==> config.mk <==
export PLATFORM = asap7
export DESIGN_NAME = oreg_uart_tx
export DESIGN_NICKNAME = d
export VERILOG_FILES = /design/src/rtl/oreg_uart_tx_pkg.sv /design/src/rtl/oreg_uart_tx_nibble_fifo.sv /design/src/rtl/oreg_uart_tx.sv
export SDC_FILE = /design/constraint.sdc
export NUM_CORES = 1
export LEC_CHECK = 0
export BUFFER_PORTS_ARGS = -buffer_cell BUFx2_ASAP7_75t_R
export CORE_UTILIZATION = 27
export CORNER = TC
export CTS_CLUSTER_SIZE = 12
export DETAILED_ROUTE_END_ITERATION = 16
export GPL_ROUTABILITY_DRIVEN = 0
export RECOVER_POWER = 100
export REMOVE_ABC_BUFFERS = 1
export SLEW_MARGIN = 20
export SYNTH_ARGS = -nofsm -noshare
export SYNTH_HDL_FRONTEND = slang
export SYNTH_HIERARCHICAL = 1
export SYNTH_MINIMUM_KEEP_SIZE = 0
export SYNTH_SLANG_ARGS = --single-unit
==> constraint.sdc <==
# times in ps, capacitances in fF
create_clock -name clk -period 310 [get_ports clk]
set_input_delay 46.5 -clock clk [delete_from_list [all_inputs] [get_ports clk]]
set_output_delay 46.5 -clock clk [all_outputs]
set_load 10 [all_outputs]
==> src/rtl/oreg_uart_tx_pkg.sv <==
`default_nettype none
// +----------------------------------------------------------------------+
// | Module      : oreg_uart_tx_pkg                                       |
// | Description : Shared UART FSM state codes and nibble-to-ASCII helper |
// |               for the output-register debug streamer.                |
// | Revision    : 1.0 - initial release                                  |
// +----------------------------------------------------------------------+
package oreg_uart_tx_pkg;

  // UART transmitter states
  localparam logic [1:0] c_ST_IDLE  = 2'd0;
  localparam logic [1:0] c_ST_START = 2'd1;
  localparam logic [1:0] c_ST_DATA  = 2'd2;
  localparam logic [1:0] c_ST_STOP  = 2'd3;

  // Map a nibble to its upper-case ASCII hex digit.
  // 'A' is 8'h41, so digits A-F are 8'h41 + (n - 10) = 8'h37 + n.
  function automatic logic [7:0] nibble_to_ascii(input logic [3:0] n);
    if (n < 4'd10) begin
      return 8'h30 + {4'h0, n};
    end else begin
      return 8'h37 + {4'h0, n};
    end
  endfunction

endpackage : oreg_uart_tx_pkg
`default_nettype wire

==> src/rtl/oreg_uart_tx_nibble_fifo.sv <==
`default_nettype none
// +----------------------------------------------------------------------+
// | Module      : oreg_uart_tx_nibble_fifo                               |
// | Description : DEPTH x 4-bit FIFO with first-word fall-through head.  |
// |               Push at full is accepted only when a pop frees a slot  |
// |               on the same edge.                                      |
// | Revision    : 1.0 - initial release                                  |
// +----------------------------------------------------------------------+
module oreg_uart_tx_nibble_fifo #(
  parameter int DEPTH = 4
) (
  input  logic                     clk,
  input  logic                     reset,
  input  logic                     push,
  input  logic                     pop,
  input  logic [3:0]               din,
  output logic [3:0]               dout,
  output logic [$clog2(DEPTH):0]   count,
  output logic                     full,
  output logic                     empty
);

  localparam int c_AW = $clog2(DEPTH);
  localparam logic [c_AW-1:0] c_PTR_LAST = c_AW'(DEPTH - 1);
  localparam logic [c_AW:0]   c_FULL_CNT = (c_AW + 1)'(DEPTH);

  logic [3:0]      r_mem [DEPTH];
  logic [c_AW-1:0] r_wr_ptr;
  logic [c_AW-1:0] r_rd_ptr;
  logic [c_AW:0]   r_count;
  logic            w_pop;
  logic            w_push;

  assign full   = (r_count == c_FULL_CNT);
  assign empty  = (r_count == '0);
  assign count  = r_count;
  assign dout   = r_mem[r_rd_ptr];
  assign w_pop  = pop && !empty;
  // A pop on the same edge frees the slot the push needs.
  assign w_push = push && (!full || w_pop);

  // Storage array; contents are unobservable after reset because the pointers clear.
  always_ff @(posedge clk) begin
    if (w_push) begin
      r_mem[r_wr_ptr] <= din;
    end
  end

  // Pointers and occupancy; pointers reload to zero explicitly at the last slot.
  always_ff @(posedge clk or negedge reset) begin
    if (!reset) begin
      r_wr_ptr <= '0;
      r_rd_ptr <= '0;
      r_count  <= '0;
    end else begin
      if (w_push) begin
        r_wr_ptr <= (r_wr_ptr == c_PTR_LAST) ? '0 : r_wr_ptr + 1'b1;
      end
      if (w_pop) begin
        r_rd_ptr <= (r_rd_ptr == c_PTR_LAST) ? '0 : r_rd_ptr + 1'b1;
      end
      case ({w_push, w_pop})
        2'b10:   r_count <= r_count + 1'b1;
        2'b01:   r_count <= r_count - 1'b1;
        default: r_count <= r_count;
      endcase
    end
  end

endmodule : oreg_uart_tx_nibble_fifo
`default_nettype wire

==> src/rtl/oreg_uart_tx.sv <==
`default_nettype none
// +----------------------------------------------------------------------+
// | Module      : oreg_uart_tx                                           |
// | Description : Captures output-register nibble writes into a FIFO and |
// |               streams each one as an ASCII hex char on 8N1 UART.     |
// | Revision    : 1.0 - initial release                                  |
// +----------------------------------------------------------------------+
module oreg_uart_tx
  import oreg_uart_tx_pkg::*;
#(
  parameter int CLKS_PER_BIT = 434,
  parameter int FIFO_DEPTH   = 4
) (
  input  logic                         clk,
  input  logic                         reset,
  input  logic [3:0]                   data_bus,
  input  logic                         o_reg_wr,
  input  logic                         tx_en,
  input  logic                         ovf_clr,
  output logic                         tx,
  output logic                         busy,
  output logic [$clog2(FIFO_DEPTH):0]  fifo_count,
  output logic                         overflow
);

  localparam logic [15:0] c_BAUD_LAST = 16'(CLKS_PER_BIT - 1);

  logic [1:0]  r_state;
  logic [15:0] r_baud;
  logic [2:0]  r_bit;
  logic [7:0]  r_shift;
  logic        r_tx;
  logic        r_overflow;
  logic        w_pop;
  logic        w_full;
  logic        w_empty;
  logic [3:0]  w_head;
  logic        w_bit_done;

  oreg_uart_tx_nibble_fifo #(
    .DEPTH (FIFO_DEPTH)
  ) u_fifo (
    .clk   (clk),
    .reset (reset),
    .push  (o_reg_wr),
    .pop   (w_pop),
    .din   (data_bus),
    .dout  (w_head),
    .count (fifo_count),
    .full  (w_full),
    .empty (w_empty)
  );

  assign w_pop      = (r_state == c_ST_IDLE) && tx_en && !w_empty;
  assign w_bit_done = (r_baud == c_BAUD_LAST);
  assign tx         = r_tx;
  assign busy       = (r_state != c_ST_IDLE);
  assign overflow   = r_overflow;

  // Frame sequencer: the next line level is registered so tx never glitches.
  always_ff @(posedge clk or negedge reset) begin
    if (!reset) begin
      r_state <= c_ST_IDLE;
      r_baud  <= '0;
      r_bit   <= '0;
      r_shift <= '0;
      r_tx    <= 1'b1;
    end else begin
      case (r_state)
        c_ST_IDLE: begin
          r_baud <= '0;
          if (w_pop) begin
            r_shift <= nibble_to_ascii(w_head);
            r_tx    <= 1'b0;
            r_state <= c_ST_START;
          end
        end
        c_ST_START: begin
          if (w_bit_done) begin
            r_baud  <= '0;
            r_bit   <= '0;
            r_tx    <= r_shift[0];
            r_state <= c_ST_DATA;
          end else begin
            r_baud <= r_baud + 16'd1;
          end
        end
        c_ST_DATA: begin
          if (w_bit_done) begin
            r_baud <= '0;
            if (r_bit == 3'd7) begin
              r_tx    <= 1'b1;
              r_state <= c_ST_STOP;
            end else begin
              // Shift first so the next LSB is always at bit 1 of the current value.
              r_bit   <= r_bit + 3'd1;
              r_shift <= {1'b0, r_shift[7:1]};
              r_tx    <= r_shift[1];
            end
          end else begin
            r_baud <= r_baud + 16'd1;
          end
        end
        c_ST_STOP: begin
          if (w_bit_done) begin
            r_baud  <= '0;
            r_state <= c_ST_IDLE;
          end else begin
            r_baud <= r_baud + 16'd1;
          end
        end
        default: begin
          r_state <= c_ST_IDLE;
          r_tx    <= 1'b1;
        end
      endcase
    end
  end

  // Sticky overflow: a dropped push sets it and outranks a same-cycle clear.
  always_ff @(posedge clk or negedge reset) begin
    if (!reset) begin
      r_overflow <= 1'b0;
    end else if (o_reg_wr && w_full && !w_pop) begin
      r_overflow <= 1'b1;
    end else if (ovf_clr) begin
      r_overflow <= 1'b0;
    end
  end

endmodule : oreg_uart_tx
`default_nettype wire

; Word level (Yosys, flattened, before mapping)
; Memory sizes are Yosys's and may differ from the RTL's.
; Index checks and enable logic that the tools add are counted.
[totals]
mem_bits_ro = 0
ramBits = 16
n_memories = 1
word_cells = 87
out_inout_bits = 6
in_bits = 9
ff_bits = 38
latch_bits = 0
[classes]
magnitude_cmp = 1
bitwise_logic = 0
n_shift = 0
reduce_logical = 23
mul = 0
n_eq_ne = 16
add_sub_neg = 8
n_div = 0
n_mux = 29
[mem_list]
columns = name, depth, width, rd, rd_ports_with_merged_regs, write_ports, line_no
row1 = u_fifo.r_mem, 4, 4, 1, 0, 1, oreg_uart_tx_nibble_fifo.sv:27  ; logic [3:0] r_mem [DEPTH];
[op_table]
columns = op, count
row1 = 16-bit case mux with 2 select lines, 1
row2 = 8-bit 2-to-1 mux, 3
row3 = 16-bit by 1-bit adder with 16-bit output (second input constant), 1
row4 = 16-bit by 9-bit == test with 1-bit output (second input constant), 1
row5 = 16-bit 2-to-1 mux, 1
row6 = 8-bit case mux with 2 select lines, 1
row7 = 6-bit by 4-bit adder with 7-bit output (first input constant), 2
row8 = 2-bit 2-to-1 mux, 7
row9 = 3-bit case mux with 2 select lines, 2
row10 = 4-bit AND reduction, 3
row11 = 2-bit == test (second input constant), 5
row12 = 2-bit inequality test (second input constant), 5
row13 = 2-bit nonzero test, 5
row14 = 3-bit 2-to-1 mux, 3
row15 = 1-bit 2-to-1 mux, 8
row16 = 2-bit case mux with 4 select lines, 1
row17 = 7-bit 2-to-1 mux, 1
row18 = 3-bit by 1-bit adder with 3-bit output (second input constant), 2
row19 = 3-bit == test (second input constant), 2
row20 = 1-bit logical AND, 6
row21 = 5-bit AND reduction, 1
row22 = 2-bit by 1-bit adder with 2-bit output (second input constant), 2
row23 = 2-bit by 1-bit == test with 1-bit output (second input constant), 2
row24 = 4-bit < comparator (second input constant), 1
row25 = other kinds (9), 11

; Logic depth before layout (Yosys ltp)
; Gate-level depths: netlist (run 1).
[logic_depth]
depth_word = 8
mapped_depth = 11

; Cells and area by module
; The synthesis (run 1) kept the hierarchy.
[by_module_without_submodules]
columns = mod, cells_per_inst, seq_area_each_um2, area_per_inst_um2, n_inst
row1 = oreg_uart_tx, 169, 11.372, 24.276, 1
row2 = oreg_uart_tx_nibble_fifo, 135, 7.319, 17.802, 1

; Least setup slack after synthesis (run 1)
; OpenSTA, ideal clock, no wires.
[synth_timing]
path_kind = flip-flop to flip-flop
start = reg u_fifo.r_rd_ptr[0]
end = reg r_shift[0]
setup_slack_ps = -14.0
setup_time_ps = 26.7
stages_incl_launch_ff = 10
path_buffers = 2
arrival_time_ps = 297.3
synth_period_minus_slack_ps = 324.0
path_cell_list = DFFASRHQNx1 -> BUFx2 -> BUFx2 -> OA211x2 -> AO21x1 -> OA21x2 -> XNOR2x2 -> AO21x1 -> AND3x1 -> AOI21x1
[synth_between]
elab_chain_len = 5
word_cells_on_any_way = 7
classes_between = 2 x add/sub / 1 x order compare / 3 x mux / 1 x memory
[synth_lines]
columns = element, line_no
row1 = start: declaration, oreg_uart_tx_nibble_fifo.sv:29  ; logic [c_AW-1:0] r_rd_ptr;
row2 = start signal: assignment, oreg_uart_tx_nibble_fifo.sv:60  ; r_rd_ptr <= (r_rd_ptr == c_PTR_LAST) ? '0 : r_rd_ptr + 1'b1;
row3 = memory read 4 x 4 bit, -
row4 = via w_head[1], oreg_uart_tx.sv:37  ; logic [3:0] w_head;
row5 = 4-bit < comparator, oreg_uart_tx_pkg.sv:19  ; if (n < 4'd10) begin
row6 = 7-bit 2-to-1 mux, oreg_uart_tx_pkg.sv:19
row7 = 8-bit 2-to-1 mux, oreg_uart_tx.sv:72  ; if (w_pop) begin
row8 = 8-bit case mux with 2 select lines, oreg_uart_tx.sv:69  ; case (r_state)
row9 = end signal: assignment, oreg_uart_tx.sv:73  ; r_shift <= nibble_to_ascii(w_head);
row10 = end signal: assignment, oreg_uart_tx.sv:97  ; r_shift <= {1'b0, r_shift[7:1]};
row11 = end: declaration, oreg_uart_tx.sv:31  ; logic [7:0] r_shift;
; The timed path passes the listed nets, and every way through them passes these cells. The select of a mux whose other input is x is not followed.
; A chain may end at the register's enable or synchronous reset.

; Final worst setup path (run 1)
[layout_timing]
start = reg r_baud[0]
end = reg r_baud[8]
[layout_between]
elab_chain_len = 3
word_cells_on_any_way = 4
classes_between = 1 x add/sub / 1 x eq/ne / 2 x mux
[layout_lines]
columns = element, line_no
row1 = start: declaration, oreg_uart_tx.sv:29  ; logic [15:0] r_baud;
row2 = start signal: assignment, oreg_uart_tx.sv:85  ; r_baud <= r_baud + 16'd1;
row3 = start signal: assignment, oreg_uart_tx.sv:101  ; r_baud <= r_baud + 16'd1;
row4 = start signal: assignment, oreg_uart_tx.sv:109  ; r_baud <= r_baud + 16'd1;
row5 = 16-bit by 1-bit adder with 16-bit output / 16-bit by 9-bit == test with 1-bit output (equally long branches), -
row6 = 16-bit 2-to-1 mux *, "oreg_uart_tx.sv:79, oreg_uart_tx.sv:89, oreg_uart_tx.sv:105"
row7 = 16-bit case mux with 2 select lines *, oreg_uart_tx.sv:69
; Mark *: on every way between the ends. The rest lies on a longest branch, timed or not.

==> results.json, run 1 <==
{
  "die_y_um": 14.5,
  "die-area_sq_um": 210,
  "n_antenna_cell": 0,
  "start_kind": "register",
  "synth_cell_types": 33,
  "syn_area_sq_um": 42.1,
  "stdcell_count": 458,
  "max-vdd-ir-drop_v": 0.00401,
  "nFillCells": 721,
  "p_total_w": 0.000933,
  "vias": 2800,
  "combPwrFrac_pct": 51.6,
  "status": "finished with violations",
  "clk_pin_slew_ps": 30,
  "nets": 376,
  "hold_viol": 2,
  "dr_wl_m3_um": 356,
  "power_frac_seq_pct": 36.7,
  "clk_latency_ps": 60,
  "io_pins": 15,
  "fin_crit_ps": 305,
  "synthTopCellsByArea": "DFFASRHQNx1, DFFHQNx1, NAND2x1",
  "synthTopCellsByCount": "DFFASRHQNx1, NAND2x1, AND3x1, INVx1, AO21x1",
  "die_w_um": 14.5,
  "yosys.area.top_type": "DFFASRHQNx1",
  "netlist.area_leader.share_pct": 33.3,
  "p_sw_share_pct": 38.9,
  "ys_ff_latch": 53,
  "p_per_area_mw_per_mm2": 19200,
  "p_clk_share_pct": 11.6,
  "route.detailed.drc": 0,
  "cp_max_fo": 6,
  "clock-sinks": 53,
  "final-max-slew-violation-count": 0,
  "intPower_w": 0.000570,
  "cts_tree": "done",
  "start_util_pct": 27.9,
  "worst_pin_slew_ps": 122,
  "avgSynthCellArea_sq_um": 0.138,
  "grt_pass1_vias": 2592,
  "cts_max_level": 2,
  "coreArea_sq_um": 151,
  "hpwlAfterDp_um": 544,
  "port_buffers": 14,
  "yosysWarningCount": 33,
  "hp-class": "primary input to async pin",
  "whs_ps": -0.393,
  "grt_pass1_wl_mm": 1.18,
  "critPathCaptureType": "register",
  "worstPathRequired_ps": 354,
  "violations": "hold timing",
  "place_inst": 449,
  "drt_pass1_iterations": 3,
  "cts-buffers-inserted": 5,
  "fmax_mhz": 3280,
  "min_period_over_period_pct": 98.4,
  "p_switching_w": 0.000363,
  "utilization_pct": 32.2,
  "grt_usage_pct": 4.18,
  "maxCapViolCount": 0,
  "synthFlopType": "DFFASRHQNx1",
  "area_growth_pct": 15.5,
  "worstSetupPathType": "register to register",
  "row_count": 45,
  "cts_root_buffer": "BUFx4",
  "leakagePower_nw": 34.5,
  "synth-seq-area-share_pct": 44.4,
  "clockBufferDepth": 2,
  "clock_skew_ps": 4.43,
  "m2_length_um": 302,
  "grt_max_degree": 28,
  "rsz0062_at_grt": "no",
  "wirelength_um": 705,
  "syn_inst": 304,
  "wl_per_cell_um": 1.54,
  "synth.most_common_cell": "DFFASRHQNx1",
  "async_flop_share_pct": 69.8,
  "drt_iter0_drc": 60,
  "setup_violations": 0,
  "antenna_left": 0,
  "wl_m4_um": 27,
  "overflow": 0,
  "crit_arrival_ps": 349,
  "drive_above_1_share_pct": 28.5,
  "slew_headroom_pct": 61.7,
  "routed_via_density": 6.11
}
[layout by cell type (no fill, tap or decap), types with 10 or more instances in the layout]
cell type / n
BUFx2: 23
AO21x1: 20
OR3x1: 13
NAND2x1: 35
DFFASRHQNx1: 37
DFFHQNx1: 16
OA21x2: 18
INVx1: 29
AND3x1: 31
TIEHIx1: 37
OAI21x1: 10
BUFx3: 11
[area by class of cell]
cell class                 count  area [sq um]  share of cell area, %
timing repair buffer          35          2.78                   5.73
clock inverter                 2         0.219                  0.450
inverter                      29          1.27                   2.61
sequential                    53          18.7                   38.5
tap                           90          2.62                   5.40
clock buffer                   6         0.627                   1.29
tie                           37          1.62                   3.33
multi-input combinational    206          20.8                   42.7
[routing by layer]
metal | up-vias | share of wire [%] | track usage [%]
M2 | 1590 | 43 | 9.60
M1 | 1122 | - | -
M7 | - | 0 | 0
M4 | 12 | 3.8 | 0.660
M6 | 0 | 0 | 0
M5 | 0 | 2.7 | 1.43
M3 | 76 | 50 | 8.59
[path summary, 6_finish.rpt]
check	startpoint	end	slack, ps	depth (start not counted)
setup / recovery	r_baud[0]	r_baud[8]	5	6
hold / removal	reset	r_baud[9]	-0.4	1
setup reg to reg	r_baud[0]	r_baud[8]	5	6
hold reg to reg	overflow	overflow	57	1
max in group asynchronous	reset	u_fifo/count[0]	225	2
min in group clk	ovf_clr	overflow	6	3
[critical path, cell delays in order, from the launching register on]
cell	delay, ps
DFFASRHQNx1	84
OR5x1	57
BUFx3	26
OR3x1	38
OR2x2	32
XOR2x2	34
AND2x2	19
[per-stage QoR]
stage | instance area [sq um] | setup slack, ps | setup TNS, ps
after floorplan | 42.4 | -27.7 | -164
after global placement | 47.8 | 12.8 | 0
after detailed placement | 47.8 | 9.67 | 0
after CTS | 48.8 | 5.66 | 0
after global routing | 48.6 | 0.0237 | 0
final | 48.6 | 5.10 | 0
[power by group through the flow]
stage          sequential [W]  combinational (W)  clock, W
4_1_cts              0.000343           0.000486  0.000111
2_1_floorplan        0.000369           0.000379         0
5_1_grt              0.000348           0.000505  0.000117
3_5_place_dp         0.000350           0.000485         0
6_report             0.000343           0.000482  0.000109
3_3_place_gp         0.000350           0.000482         0
[state kept, by name, summed over array words and instances (netlist names)]
register	cells
r_baud	16
u_fifo/r_mem	16
r_shift	7
r_bit	3
u_fifo/count	3
r_state	2
u_fifo/r_rd_ptr	2
u_fifo/r_wr_ptr	2
overflow	1
tx	1
[what timing repair did]
item	4_1_cts	5_1_grt
hold buffers	1	0
gates resized for setup	0	1
setup endpoints to repair	0	1
setup buffers	0	0
hold endpoints to repair	1	0
[cells by family after synthesis]
kind of cell | after synthesis | share of synthesized area (%)
xor gates and xnor gates | 10 | 3.81
buffers and inverters | 43 | 5.93
DFF | 53 | 44.4
AOI/OAI and AO/OA | 75 | 19.4
and+or+nand+nor | 121 | 26.3
other | 2 | 0.208
No activity file was read; power rests on OpenSTA's default activity.
==> inputs of run 2 (changes only) <==
--- a/config.mk
+++ b/config.mk
@@ -5,11 +5,11 @@
 export SDC_FILE = /design/constraint.sdc
 export NUM_CORES = 1
 export LEC_CHECK = 0
-export BUFFER_PORTS_ARGS = -buffer_cell BUFx2_ASAP7_75t_R
 export CORE_UTILIZATION = 27
 export CORNER = TC
 export CTS_CLUSTER_SIZE = 12
 export DETAILED_ROUTE_END_ITERATION = 16
+export DONT_BUFFER_PORTS = 1
 export GPL_ROUTABILITY_DRIVEN = 0
 export RECOVER_POWER = 100
 export REMOVE_ABC_BUFFERS = 1
==> run 2 against run 1 <==
  * The flow now finishes without violations
  * Setup slack gained 6.9 ps
  * Register-to-register slack gained 7 ps
  * Sequential power is essentially flat
  * Clock-buffer cell count is the same
  * Total power grew 3.5%
  * Clock power grew 25%
  * Critical path depth grew 3
  * Routed wire length grew 3.0%
  * Utilization is essentially flat
  * Cell area shrank 0.15%
  * Global-route usage grew 0.24 points
  * Non-clock buffer count shrank 6
  * Highest routed layer unchanged
==> results.json, run 2 (synthesis results as in run 1) <==
{
  "antenna_left": 0,
  "p_sw_share_pct": 38.0,
  "row_count": 45,
  "drive_above_1_share_pct": 27.1,
  "port_buffers": 0,
  "setup_violations": 0,
  "drt_pass1_iterations": 4,
  "utilization_pct": 32.2,
  "clockBufferDepth": 2,
  "nets": 370,
  "start_kind": "register",
  "reg.largest.list": "r_baud (16), u_fifo/r_mem (16), r_shift (7)",
  "wirelength_um": 726,
  "final-max-slew-violation-count": 0,
  "clk_pin_slew_ps": 31,
  "route.detailed.drc": 0,
  "io_pins": 15,
  "cp_max_fo": 16,
  "max-vdd-ir-drop_v": 0.00435,
  "worstPathRequired_ps": 350,
  "n_antenna_cell": 0,
  "critPathCaptureType": "register",
  "area_growth_pct": 15.3,
  "cts-buffers-inserted": 5,
  "crit_slowest_cell": "DFFASRHQNx1",
  "clk_latency_ps": 61,
  "wl_per_cell_um": 1.61,
  "cts_root_buffer": "BUFx4",
  "fin_setup_tns_ps": 0,
  "routed_via_density": 6.14,
  "stdcell_count": 452,
  "cts_hold_repair.buffers": 7,
  "vias": 2775,
  "final_cell_mix": "DFFASRHQNx1, TIEHIx1, NAND2x1, AND3x1, INVx1",
  "fin_crit_ps": 298,
  "hold_viol": 0,
  "cts_max_level": 2,
  "crit_arrival_ps": 338,
  "place_inst": 437,
  "overflow": 0,
  "p_per_area_mw_per_mm2": 19900,
  "grt_pass1_vias": 2750,
  "start_util_pct": 27.9,
  "post_cts_resize_count": 0,
  "cts_tree": "done",
  "fmax_mhz": 3360,
  "critPathMostFrequentCell": "AO21x1",
  "p_switching_w": 0.000366,
  "grt_pass1_wl_mm": 1.24,
  "die-area_sq_um": 210,
  "grt_max_degree": 38,
  "p_clk_share_pct": 14.1,
  "die_y_um": 14.5,
  "slew_headroom_pct": 49.0,
  "hp-class": "primary input to register",
  "maxCapViolCount": 0,
  "clock_skew_ps": 5.13,
  "worstSetupPathType": "register to register",
  "power_frac_seq_pct": 35.7,
  "rsz0062_at_grt": "no",
  "clock-sinks": 53,
  "leakagePower_nw": 34.6,
  "coreArea_sq_um": 151,
  "slowest_delay_ps": 68,
  "combPwrFrac_pct": 50.3,
  "worstPathCellList": "BUFx6f > NAND2x1 > OA211x2 > AO21x1 > BUFx3 > OR4x1 > AND3x1 > AO21x1 > OAI21x1",
  "cts_setup_buffers": 0,
  "intPower_w": 0.000599,
  "grt_usage_pct": 4.43,
  "die_w_um": 14.5,
  "status": "finished clean",
  "hpwlAfterDp_um": 543,
  "min_period_over_period_pct": 96.1,
  "worst_pin_slew_ps": 163,
  "drt_iter0_drc": 64
}
==> run 2: changes by cell type in the layout (fill, tap and decap cells not counted) <==
cell,delta
BUFx4f,-1
BUFx24,+1
INVx5,-1
OR2x6,+1
AO21x2,-1
BUFx2,-8
INVx3,+1
BUFx3,+2
OR2x4,-1
AO21x1,+1
==> run 2: layout make-up <==
class | count | area [sq um]
flip-flops and latches | 53 | 18.7
inverters | 29 | 1.27
repair buffers | 29 | 2.38
clock inverters | 2 | 0.190
fillers | 708 | 102
tie cells | 37 | 1.62
multi-input cells | 206 | 20.8
well taps | 90 | 2.62
clock buffers | 6 | 0.948
==> run 2: final timing paths <==
kind / startpoint / endpoint / slack (ps) / cells after the start
setup reg to reg: u_fifo/r_rd_ptr[0] / r_shift[1] / 12 / 9
min in group asynchronous: reset / r_baud[2] / 11 / 1
max in group asynchronous: reset / tx / 229 / 1
setup / recovery: u_fifo/r_rd_ptr[0] / r_shift[1] / 12 / 9
hold / removal: o_reg_wr / overflow / 6 / 3
hold reg to reg: r_shift[4] / r_shift[4] / 56 / 1
==> run 2: metal layers <==
| layer | up-vias | GRT usage, % | share of wire, % | wire length, um |
|---|---|---|---|---|
| M7 | - | 0 | 0 | 0 |
| M6 | 0 | 0 | 0 | 0 |
| M5 | 0 | 1.43 | 2.5 | 18 |
| M4 | 13 | 0.886 | 4.7 | 34 |
| M3 | 91 | 9.35 | 52 | 381 |
| M2 | 1561 | 9.75 | 40 | 292 |
| M1 | 1110 | - | - | - |
==> run 2: critical path, delay by kind of cell (launching register included) <==
| family | cells | cell delay (ps) |
|---|---|---|
| AOI/OAI and AO/OA | 4 | 95 |
| DFF | 1 | 68 |
| and+or+nand+nor | 3 | 63 |
| buffers and inverters | 2 | 52 |
==> run 2: power groups by stage <==
stage          clock (W)  combinational (W)  sequential, W
4_1_cts         0.000138           0.000490       0.000345
3_3_place_gp           0           0.000478       0.000352
6_report        0.000136           0.000485       0.000344
3_5_place_dp           0           0.000484       0.000352
2_1_floorplan          0           0.000379       0.000369
5_1_grt         0.000143           0.000510       0.000350
==> run 2: per-stage QoR <==
stage,setup WS [ps],power [W],cell area (sq um),hold WS [ps]
after global placement,15.4,0.000830,47.0,25.4
after CTS,12.1,0.000973,48.6,2.74
after detailed placement,14.3,0.000835,47.0,24.5
final,12.0,0.000965,48.5,6.01
after floorplan,-27.7,0.000747,42.4,19.8
after global routing,1.13,0.00100,48.5,2.00
==> inputs of run 3 (changes only) <==
==> constraint.sdc (replaced) <==
# times in ps, capacitances in fF
create_clock -name clk -period 310 [get_ports clk]
set_input_delay 31 -clock clk [delete_from_list [all_inputs] [get_ports clk]]
set_output_delay 31 -clock clk [all_outputs]
set_load 10 [all_outputs]
==> run 3 against run 2 <==
  * Combinational power up 2%
  * Sequential cell count unchanged
  * Die area unchanged
  * Clock power about the same
  * Global-route usage about the same
  * Worst hold slack better by 2.2 ps
  * Critical path depth unchanged
  * Clock skew down 0.55 ps
  * Setup slack worse by 0.17 ps
  * Via count up 1.9%
  * Non-clock buffer count up 11
==> results.json, run 3 (synthesis results as in run 1) <==
{
  "status": "finished clean",
  "cts-buffers-inserted": 5,
  "finalInstanceArea_sq_um": 49.3,
  "hp-class": "primary input to register",
  "start_kind": "register",
  "startpoint": "u_fifo/r_rd_ptr[0]",
  "port_buffers": 0,
  "cts_tree": "done",
  "fin_crit_ps": 298,
  "drt_iter0_drc": 67,
  "reg2reg_from": "u_fifo/r_rd_ptr[0]",
  "die_y_um": 14.5,
  "worstSetupPathType": "register to register",
  "reg.largest.list": "r_baud (16), u_fifo/r_mem (16), r_shift (7)",
  "cp_max_fo": 16,
  "wl_per_cell_um": 1.58,
  "setup_slack_ps": 11.8,
  "routed_via_density": 6.11,
  "critPathCaptureType": "register",
  "slew_headroom_pct": 49.5,
  "hpwlAfterDp_um": 543,
  "p_switching_w": 0.000370,
  "drive_above_1_share_pct": 29.5,
  "maxCapViolCount": 0,
  "die_w_um": 14.5,
  "clock-sinks": 53,
  "row_count": 45,
  "clk_latency_ps": 60,
  "min_period_over_period_pct": 96.2,
  "worst_pin_slew_ps": 162,
  "vias": 2829,
  "clockBufferDepth": 2,
  "grt_usage_pct": 4.46,
  "whs_ps": 8.21,
  "antenna_left": 0,
  "combPwrFrac_pct": 50.9,
  "hold_viol": 0,
  "max-vdd-ir-drop_v": 0.00436,
  "leakagePower_nw": 35.4,
  "io_pins": 15,
  "placed_cell_area_sq_um": 47.0,
  "crit_arrival_ps": 339,
  "p_sw_share_pct": 37.8,
  "grt_max_degree": 38,
  "setup_violations": 0,
  "overflow": 0,
  "final_cell_mix": "DFFASRHQNx1, TIEHIx1, NAND2x1, AND3x1, INVx1",
  "start_util_pct": 27.9,
  "rsz0062_at_grt": "no",
  "worstSetupEndpoint": "r_shift[1]",
  "power_frac_seq_pct": 35.2,
  "cts_max_level": 2,
  "rrSetupSlack_ps": 12,
  "cts_root_buffer": "BUFx4",
  "wirelength_um": 733,
  "coreArea_sq_um": 151,
  "grt_pass1_vias": 2802,
  "route.detailed.drc": 0,
  "cts_setup_buffers": 0,
  "intPower_w": 0.000607,
  "clock_skew_ps": 4.58,
  "final-max-slew-violation-count": 0,
  "clk_pin_slew_ps": 31,
  "worstPathRequired_ps": 351,
  "rr_endpoint": "r_shift[1]",
  "p_per_area_mw_per_mm2": 19800,
  "fmax_mhz": 3350,
  "die-area_sq_um": 210,
  "r2r_cells": 9,
  "area_growth_pct": 17.3,
  "grt_pass1_wl_mm": 1.25,
  "nets": 381,
  "p_clk_share_pct": 13.9,
  "n_antenna_cell": 0,
  "drt_pass1_iterations": 4,
  "pre_cts_slack_ps": 14.3
}
==> run 3: changes by cell type in the layout (fill, tap and decap cells not counted) <==
cell | before | now
AND4x2 | 0 | 1
AND4x1 | 5 | 4
BUFx2 | 15 | 26
==> run 3: routing by layer <==
metal,vias to the layer above,global-route usage (%),routed length [um]
M1,1132,-,-
M2,1611,9.86,300
M3,73,9.41,383
M4,13,0.868,30
M5,0,1.45,19
M6,0,0,0
M7,-,0,0
==> run 3: worst min path at each step <==
stage                           to  slack, ps  cells past startpoint  startpoint
after floorplan                 tx          4                      0       reset
after global placement          tx         10                      0       reset
after detailed placement        tx          9                      0       reset
after CTS                 overflow          6                      4     ovf_clr
after global routing      overflow          4                      4     ovf_clr
final                     overflow          8                      4     ovf_clr
==> run 3: repair_timing <==
item | 4_1_cts | 5_1_grt
hold buffers | 18 | 0
resized for setup | 0 | 1
endpoints found under the setup margin | 0 | 4
endpoints found under the hold margin | 56 | 0
==> run 3: layout make-up <==
| cell class | instances | area (sq um) |
|---|---|---|
| multi-input cells | 206 | 20.8 |
| clock buffers | 6 | 0.948 |
| well taps | 90 | 2.62 |
| flip-flops and latches | 53 | 18.7 |
| inverters | 29 | 1.27 |
| fillers | 710 | 102 |
| clock inverters | 2 | 0.190 |
| tie cells | 37 | 1.62 |
| repair buffers | 40 | 3.18 |
==> run 3: power groups by stage <==
stage	combinational (W)	clock [W]	sequential, W
detailed placement	0.000484	0	0.000352
global route	0.000522	0.000143	0.000350
finish	0.000497	0.000136	0.000344
global placement	0.000478	0	0.000352
CTS	0.000502	0.000138	0.000345
floorplan	0.000379	0	0.000369
==> run 3: per-stage QoR <==
stage	std cells	TNS [ps]	power (W)	utilization, %
4_1_cts	463	0	0.000985	32.8
2_1_floorplan	325	-164	0.000747	-
3_5_place_dp	437	0	0.000835	31.1
6_report	463	0	0.000977	32.7
5_1_grt	463	0	0.00101	32.7
3_3_place_gp	437	0	0.000830	31.1
==> run 3: worst max-delay path, cell delays in order, from the launching register on <==
cell and delay, ps:
DFFASRHQNx1 68, BUFx6f 30, NAND2x1 10, OA211x2 35, AO21x1 25, BUFx3 22
OR4x1 36, AND3x1 17, AO21x1 23, OAI21x1 12
